### config.mk
export PLATFORM = asap7
export DESIGN_NAME = digest_reader
export DESIGN_NICKNAME = d
export VERILOG_FILES = /design/src/rtl/blake2_ctrl_pkg.sv /design/src/rtl/digest_timeout_wdt.sv /design/src/rtl/digest_reader.sv
export SDC_FILE = /design/constraint.sdc
export NUM_CORES = 2
export LEC_CHECK = 0
export BUFFER_PORTS_ARGS = -buffer_cell BUFx2_ASAP7_75t_R
export CAP_MARGIN = 10
export CORE_MARGIN = 2
export CORE_UTILIZATION = 46
export CORNER = TC
export CTS_CLUSTER_SIZE = 8
export DETAILED_ROUTE_END_ITERATION = 8
export PLACE_DENSITY = 0.69
export REMOVE_ABC_BUFFERS = 1
export SYNTH_ARGS = -nofsm -noshare
export SYNTH_HDL_FRONTEND = slang
export SYNTH_SLANG_ARGS = --single-unit
### constraint.sdc
# times in ps, capacitances in fF
create_clock -name clk -period 460 [get_ports clk]
set_clock_uncertainty 10 [all_clocks]
set_input_delay 92 -clock clk [delete_from_list [all_inputs] [get_ports clk]]
set_output_delay 92 -clock clk [all_outputs]
set_load 0.5 [all_outputs]
### src/rtl/blake2_ctrl_pkg.sv
// Types and constants shared by the Blake2 block-packing controller and its digest readout path.
package blake2_ctrl_pkg;

    typedef enum logic [1:0] {
        IDLE = 2'd0,
        WAIT = 2'd1,
        SEND = 2'd2
    } rd_state_t;

    localparam int DEF_BUS_WIDTH    = 32;
    localparam int DEF_DIGEST_WIDTH = 512;
    localparam int DEF_BLOCK_WIDTH  = 1024;

    // Number of bus words needed to carry len_bytes bytes (rounded up).
    function automatic int words_for(input int len_bytes, input int bytes_per_word);
        return (len_bytes + bytes_per_word - 1) / bytes_per_word;
    endfunction

endpackage

### src/rtl/digest_timeout_wdt.sv
// Watchdog for the digest wait: counts enabled cycles and flags expiry on the TIMEOUT_CYCLES-th.
// Expire is combinational from the count; clear has priority over counting.
module digest_timeout_wdt #(
    parameter int TIMEOUT_CYCLES = 4096
) (
    input  logic clk,
    input  logic reset,
    input  logic clear,
    input  logic enable,
    output logic expire
);

    localparam int CW = $clog2(TIMEOUT_CYCLES + 1);

    logic [CW-1:0] cnt;

    assign expire = enable && (cnt == CW'(TIMEOUT_CYCLES - 1));

    always_ff @(posedge clk) begin
        if (reset || clear) begin
            cnt <= '0;
        end else if (enable && !expire) begin
            cnt <= cnt + CW'(1);
        end
    end

endmodule

### src/rtl/digest_reader.sv
// Latches the Blake2 digest on a fresh digest_valid rise after final_in and streams it as BUS_WIDTH words.
// Latency: first word one cycle after the captured rise; then one word per cycle.
// Backpressure: dout/keep/last hold while dout_ready is low. Watchdog under DIGEST_READER_TIMEOUT_EN.
module digest_reader
    import blake2_ctrl_pkg::*;
#(
    parameter int BUS_WIDTH      = DEF_BUS_WIDTH,
    parameter int DIGEST_WIDTH   = DEF_DIGEST_WIDTH,
    parameter int TIMEOUT_CYCLES = 4096
) (
    input  logic                              clk,
    input  logic                              reset,
    input  logic                              final_in,
    input  logic [$clog2(DIGEST_WIDTH/8):0]   digest_len,
    input  logic                              digest_valid,
    input  logic [DIGEST_WIDTH-1:0]           digest,
    output logic [BUS_WIDTH-1:0]              dout,
    output logic                              dout_valid,
    input  logic                              dout_ready,
    output logic                              dout_last,
    output logic [BUS_WIDTH/8-1:0]            dout_keep,
    output logic                              busy,
    output logic                              overrun,
    output logic                              timeout
);

    localparam int DB  = DIGEST_WIDTH / 8;
    localparam int BPW = BUS_WIDTH / 8;
    localparam int NW  = DIGEST_WIDTH / BUS_WIDTH;
    localparam int LW  = $clog2(DB) + 1;
    localparam int CW  = $clog2(NW) + 1;

    rd_state_t               state;
    logic [LW-1:0]           len_q;
    logic [CW-1:0]           wcnt;
    logic [CW-1:0]           nwords_q;
    logic [DIGEST_WIDTH-1:0] dig_q;
    logic                    dv_q;

    logic                    dv_rise;
    logic                    xfer;
    logic                    wdt_expire;
    logic [LW-1:0]           len_clamped;
    logic [CW-1:0]           nw_calc;

    logic [DIGEST_WIDTH-1:0] src_dig;
    logic [CW-1:0]           src_idx;
    logic [CW-1:0]           src_nw;
    logic [BUS_WIDTH-1:0]    nxt_dout;
    logic [BPW-1:0]          nxt_keep;
    logic                    nxt_last;

    assign dv_rise     = digest_valid && !dv_q;
    assign xfer        = dout_valid && dout_ready;
    assign len_clamped = (digest_len == '0 || int'(digest_len) > DB) ? LW'(DB) : digest_len;
    assign nw_calc     = CW'(words_for(int'(len_q), BPW));

    // Next word to present: word 0 straight from the engine on capture, else the following shadow word.
    always_comb begin
        src_dig = dig_q;
        src_idx = wcnt + CW'(1);
        src_nw  = nwords_q;
        if (state == WAIT) begin
            src_dig = digest;
            src_idx = '0;
            src_nw  = nw_calc;
        end
        nxt_dout = '0;
        nxt_keep = '0;
        for (int b = 0; b < BPW; b++) begin
            if (int'(src_idx) * BPW + b < int'(len_q)) begin
                nxt_keep[b]          = 1'b1;
                nxt_dout[b*8 +: 8]   = src_dig[(int'(src_idx) * BPW + b) * 8 +: 8];
            end
        end
        nxt_last = (src_idx == src_nw - CW'(1));
    end

`ifdef DIGEST_READER_TIMEOUT_EN
    digest_timeout_wdt #(
        .TIMEOUT_CYCLES(TIMEOUT_CYCLES)
    ) u_wdt (
        .clk    (clk),
        .reset  (reset),
        .clear  (state != WAIT),
        .enable (state == WAIT),
        .expire (wdt_expire)
    );
`else
    // No watchdog: WAIT is left only on a digest rise or reset.
    assign wdt_expire = (TIMEOUT_CYCLES < 0);
`endif

    always_ff @(posedge clk) begin
        if (reset) begin
            state      <= IDLE;
            len_q      <= '0;
            wcnt       <= '0;
            nwords_q   <= '0;
            dig_q      <= '0;
            dv_q       <= 1'b0;
            dout       <= '0;
            dout_valid <= 1'b0;
            dout_last  <= 1'b0;
            dout_keep  <= '0;
            busy       <= 1'b0;
            overrun    <= 1'b0;
            timeout    <= 1'b0;
        end else begin
            dv_q    <= digest_valid;
            overrun <= 1'b0;
            timeout <= 1'b0;
            case (state)
                IDLE: begin
                    if (final_in) begin
                        state <= WAIT;
                        len_q <= len_clamped;
                        wcnt  <= '0;
                        busy  <= 1'b1;
                    end
                end
                WAIT: begin
                    overrun <= final_in;
                    if (dv_rise) begin
                        state      <= SEND;
                        dig_q      <= digest;
                        nwords_q   <= nw_calc;
                        wcnt       <= '0;
                        dout       <= nxt_dout;
                        dout_keep  <= nxt_keep;
                        dout_last  <= nxt_last;
                        dout_valid <= 1'b1;
                    end else if (wdt_expire) begin
                        state   <= IDLE;
                        busy    <= 1'b0;
                        timeout <= 1'b1;
                    end
                end
                SEND: begin
                    overrun <= final_in && !(xfer && dout_last);
                    if (xfer) begin
                        wcnt <= wcnt + CW'(1);
                        if (dout_last) begin
                            dout       <= '0;
                            dout_keep  <= '0;
                            dout_last  <= 1'b0;
                            dout_valid <= 1'b0;
                            // A final_in coinciding with the last handshake starts the next readout.
                            if (final_in) begin
                                state <= WAIT;
                                len_q <= len_clamped;
                                wcnt  <= '0;
                            end else begin
                                state <= IDLE;
                                busy  <= 1'b0;
                            end
                        end else begin
                            dout      <= nxt_dout;
                            dout_keep <= nxt_keep;
                            dout_last <= nxt_last;
                        end
                    end
                end
                default: begin
                    state <= IDLE;
                    busy  <= 1'b0;
                end
            endcase
        end
    end

endmodule

-- Yosys cells after proc, flatten, opt, wreduce, memory -nomap -nowiden
Cells that the tools add are included.
Widths: inputs -> output; s select.
- register bits: 572
- bits of input ports: 524
- output and inout bits: 41
- logic and storage cells: 109
- $add $sub $neg: 8
- order comparisons: 5
- eq/ne operators: 8
- shifts and indexed selects: 4
- mux-type cells: 50
- bitwise operators: 2
- reductions and logical operators: 20
- operators with widths (cell ; number):
    $shiftx 512x12->8 ; 3
    $mux 512 ; 1
    $shiftx 512x11->8 ; 1
    $lt 32x8->1 ; 3
    $mux 32 ; 3
    $pmux 32 s2 ; 1
    $mux 5 ; 7
    $mux 8 ; 4
    $mux 7 ; 4
    $add 7x2->8 const B ; 2
    $mux 1 ; 15
    $pmux 5 s3 ; 1
    $pmux 7 s2 ; 1
    $mux 4 ; 3
    $reduce_and 4->1 ; 3
    $ne 2x2->1 const B ; 5
    $sub 8x1->9 const B ; 1
    $add 7x1->8 const B ; 1
    $add 7x3->8 const B ; 1
    $mux 2 ; 4
    $pmux 4 s2 ; 1
    $gt 7x7->1 const B ; 1
    $logic_not 7->1 ; 1
    $lt 7x7->1 ; 1
    21 further kinds ; 29

-- Depth between registers and ports, before layout
- depth after elaboration: 11
- gate-level depth with buffers: 11
- gate-level depth less buffers: 7

-- Worst setup path before layout
Ideal clock, no wire load.
- path kind: flip-flop to flip-flop
- from: register wcnt[1]
- to: register dout[1]
- setup time: 21.5 ps
- arrival: 347.7 ps
- data required time: 428.5 ps
- path slack: 80.8 ps
- cell stages (with the launch flop): 11
- path buffers: 3
- clock period less this slack: 379.2 ps
- cells stage by stage: DFFHQNx1 BUFx6f OR3x1 OA211x2 BUFx3 AO32x1 OR3x1 OA22x2 BUFx6f AO221x1 AOI21x1
- longest elaborated chain between the ends: 7
- elaborated cells between the ends (all ways): 9
- classes of those cells: 1 x add/sub; 1 x order compare; 1 x shift; 6 x mux
- RTL lines (element ; line ; text):
    from (decl) ; digest_reader.sv:35 ; logic [CW-1:0] wcnt;
    from (signal assigned) ; digest_reader.sv:142 ; wcnt <= wcnt + CW'(1);
    $add 5x1->5 * ; digest_reader.sv:61 ; src_idx = wcnt + CW'(1);
    $mux 5 * ; digest_reader.sv:63 ; if (state == WAIT) begin
    $shiftx 512x11->8 or $lt 7x7->1 (tied branches) ; digest_reader.sv:73, digest_reader.sv:71 ;
    $mux 8 * ; digest_reader.sv:71 ; if (int'(src_idx) * BPW + b < int'(len_q)) begin
    $mux 32 ; digest_reader.sv:143 ; if (dout_last) begin
    $mux 32 ; digest_reader.sv:141 ; if (xfer) begin
    $pmux 32 s2 * ; digest_reader.sv:113 ; case (state)
    to (signal assigned) ; digest_reader.sv:129 ; dout <= nxt_dout;
    to (signal assigned) ; digest_reader.sv:158 ; dout <= nxt_dout;
    to (decl) ; digest_reader.sv:17 ; output logic [BUS_WIDTH-1:0] dout,
Mark *: on every way between the ends. The rest lies on a longest branch, timed or not. The select of a mux whose other input is x is not followed.
A chain may end at the register's enable or synchronous reset.

-- Worst setup path in the final report
- from: register state[1]
- to: register dig_q[204]
- longest elaborated chain between the ends: 2
- RTL lines (element ; line ; text):
    from (decl) ; digest_reader.sv:33 ; rd_state_t state;
    from (signal assigned) ; digest_reader.sv:96 ; state <= IDLE;
    from (signal assigned) ; digest_reader.sv:116 ; state <= WAIT;
    from (signal assigned) ; digest_reader.sv:125 ; state <= SEND;
    $eq 2x1->1 ; digest_reader.sv:113 ;
    $reduce_and 2->1 (no source line) ; - ;
    to (signal assigned) ; digest_reader.sv:126 ; dig_q <= digest;
    to (decl) ; digest_reader.sv:37 ; logic [DIGEST_WIDTH-1:0] dig_q;
Every way passes these cells.

==> results.json <==
{
  "route.detailed.wl_per_inst_um": 3.01,
  "buffering_stage_count_on_the_worst_path_with_inverters_included": 3,
  "leakagePower_uw": 0.486,
  "diodes": 0,
  "critPathLaunchType": "flip-flop",
  "remaining_drc_errors": 0,
  "finalMaxSlewViolations": 130,
  "detail_route_m4_wl_um": 1760,
  "layout_commonest_cell": "OA211x2_ASAP7_75t_R",
  "dieArea_um2": 1150,
  "final_nets": 4121,
  "drtIter0Drc": 986,
  "worst_setup_path_startpoint": "state[1]",
  "ioPinCount": 565,
  "dp_hpwl_um": 8000,
  "synth_adder_area_share_pct": 0,
  "share_seq_of_total_power_pct": 41.7,
  "yosys.area_share.xor_xnor_pct": 0.582,
  "combPwrFrac_pct": 12.0,
  "postSynth.asyncResetShare_pct": 0,
  "proportion_of_layout_cells_with_a_drive_suffix_above_1_pct": 52.4,
  "crit_path_cell_trace": "INVx2 -> OR3x2 -> BUFx6f -> BUFx24 -> OR2x2 -> OA211x2",
  "p_per_area_nw_per_um2": 8370,
  "grt_pass1_wl_um": 16900,
  "worst_slew_margin_rel_pct": -23.2,
  "swShare_pct": 23.3,
  "final_hold_viol_count": 0,
  "cts_tree": "done",
  "fp.dieH_um": 34.0,
  "dominant_combinational_cell_family_by_area_after_synthesis": "compound AO/OA/AOI/OAI gates",
  "number_of_h_tree_levels": 3,
  "utilization_pct": 53.6,
  "synth-seq-cells": 572,
  "number_of_global_route_vias_before_repair": 27900,
  "clockRootBuffer": "BUFx8_ASAP7_75t_R",
  "floorplan.initialDensity_pct": 46.6,
  "detail_route.first_pass.iterations": 4,
  "mostFrequentLayoutCells": "747 x OA211x2_ASAP7_75t_R, 573 x BUFx2_ASAP7_75t_R, 569 x DFFHQNx1_ASAP7_75t_R",
  "synthesis.area_um2": 413,
  "cts_num_sinks": 572,
  "fmax_mhz": 2030,
  "grt.total_usage_pct": 11.7,
  "core_area_um2": 887,
  "routed_wl_um": 11700,
  "synth-warning-count": 1,
  "cp_data_arrival_time_ps": 572,
  "p_clk_share_pct": 46.3,
  "timing.final.setup_violations": 76,
  "switching_power_uw": 927,
  "final-seq-area_um2": 167,
  "dpl-instance-area_um2": 448,
  "worst_slew_pin_tran_ps": 394,
  "worst_ir_drop_vdd_v": 0.00377,
  "post_synthesis_compound_gate_area_fraction_pct": 30.3,
  "path_delay_family": "simple AND/OR/NAND/NOR gates",
  "min_path_type": "in -> reg",
  "grt_max_degree": 167,
  "row_count": 110,
  "regToRegSetupSlack_ps": -33,
  "cp.depth": 6,
  "post_synth_and_or_nand_nor_area_fraction_pct": 20.4,
  "timing.reg2reg.worst_path_depth": 6,
  "die_w_um": 34.0,
  "syn_area_per_cell_um2": 0.129,
  "status": "complete, but fails checks",
  "final_global_route_overflow_total": 0,
  "critical_path.max_stage_delay_ps": 75,
  "clockBufferDepth": 3,
  "crit_fanout": 166,
  "place.port_buffers": 563,
  "layout-area-overhead-vs-synth_pct": 15.1,
  "worstReg2RegStart": "state[1]",
  "holdPathStages": 2,
  "setup.worst_path.end_class": "flip-flop",
  "cts_buffer_count": 81,
  "worstSetupPathType": "reg -> reg",
  "detail_route.vias_per_cell": 8.13,
  "insertion_delay_ps": 105,
  "via_count": 31600,
  "internal_power_uw": 3050,
  "antenna_violating_nets_post_route": 0,
  "syn_inst": 3193,
  "final_period_minus_worst_setup_slack_ps": 493,
  "tns_ps": -1037,
  "drv.max_cap_violation_count": 0,
  "route.layer.m2.wl_um": 4450,
  "finalWorstSetupSlack_ps": -32.8,
  "hold_ws_ps": 9.81,
  "post_synth_num_cell_types": 41,
  "required_arrival_time_at_the_worst_endpoint_ps": 539,
  "multiInputGateArea_um2": 212,
  "crit_end": "dig_q[204]",
  "primary_ff_master_synth": "DFFHQNx1_ASAP7_75t_R",
  "m3WireLength_um": 4780,
  "critPathSlowestCell": "DFFHQNx2_ASAP7_75t_R",
  "post_layout_nonfiller_instances": 3887,
  "fillerInstances": 4579,
  "failed_checks": "max-slew violations, negative setup slack",
  "rr_endpoint": "dig_q[204]",
  "unrepaired_setup_endpoints_after_global_routing": "false",
  "placed_cells": 3788,
  "yosysSeqAreaShare_pct": 40.4,
  "clk_pin_slew_ps": 11,
  "final_cell_area_um2": 475,
  "finalCritPeriodShare_pct": 107,
  "place.gp.congestion": 0.584
}
[per-layer routing]
metal | global-route usage [%] | vias up
M7 | 0 | -
M6 | 0 | 4
M5 | 4.37 | 12
M4 | 6.14 | 431
M3 | 19.7 | 2224
M2 | 27.8 | 17000
M1 | - | 11900
[flip-flops by register name (all words and copies together) (netlist names)]
register / count
busy: 1
dig_q: 512
dout: 32
dout_keep: 4
dout_last: 1
dout_valid: 1
dv_q: 1
len_q: 7
nwords_q: 5
overrun: 1
state: 2
wcnt: 5
[power by group through the flow]
stage	Clock, uW	Combinational, uW	Sequential (uW)
global route	1910	497	1660
finish	1840	476	1660
floorplan	0	642	1690
global placement	0	465	1690
CTS	1860	470	1660
detailed placement	0	467	1690
[cell type report]
type,count,share of cell area (%)
Clock buffer,90,5.38
Tap cell,276,1.69
Multi-Input combinational cell,2050,44.6
Timing Repair Buffer,633,10.6
Sequential cell,572,35.1
Clock inverter,7,0.310
Tie cell,1,0.00920
Inverter,258,2.39
[repair_timing]
| item | in CTS | in global routing |
|---|---|---|
| resized for setup | 0 | 2 |
| setup buffers | 0 | 0 |
| endpoints found under the setup margin | 0 | 102 |
| hold buffers | 1 | 1 |
| endpoints found under the hold margin | 1 | 1 |
[Yosys cell counts (all sizes together), types with 4 or more instances]
library cell / n / area share [%]
AND2: 76 / 1.6
AND3: 18 / 0.38
AND5: 4 / 0.11
AO21: 102 / 2.2
AO221: 14 / 0.49
AO32: 16 / 0.45
AOI21: 22 / 0.62
AOI211: 14 / 0.59
BUF: 312 / 5.6
DFFHQN: 572 / 40
INV: 258 / 2.7
NAND2: 523 / 11
NOR2: 15 / 0.33
OA21: 64 / 1.6
OA211: 747 / 21
OA22: 7 / 0.25
OAI21: 51 / 1.4
OAI22: 32 / 1.1
OR2: 237 / 5.0
OR3: 67 / 1.4
OR4: 8 / 0.20
XNOR2: 12 / 0.47
[worst min-delay path by stage]
stage                 start      endpoint  slack [ps]
5_1_grt         digest[184]    dig_q[184]           2
6_report         digest[50]     dig_q[50]          10
2_1_floorplan  dout_keep[0]  dout_keep[0]          56
3_5_place_dp       dout[24]      dout[24]          59
3_3_place_gp        dout[1]       dout[1]          59
4_1_cts            final_in       overrun         0.7
[cell families (layout without fill, tap and decap cells)]
| family | after synthesis | count (layout) |
|---|---|---|
| AO/OA/AOI/OAI | 1079 | 1079 |
| XOR/XNOR | 15 | 15 |
| buffers and inverters | 570 | 988 |
| flip-flops | 572 | 572 |
| other | 1 | 1 |
| AND/OR/NAND/NOR | 956 | 956 |
[per-stage QoR]
step / setup WS [ps] / total power, uW
after floorplan: -3448 / 2330
after global placement: 49.2 / 2160
after detailed placement: 38.4 / 2160
after CTS: 33.7 / 3990
after global routing: 5.28 / 4070
final: -32.8 / 3980
Note: power is estimated with default switching activity, not from simulation.
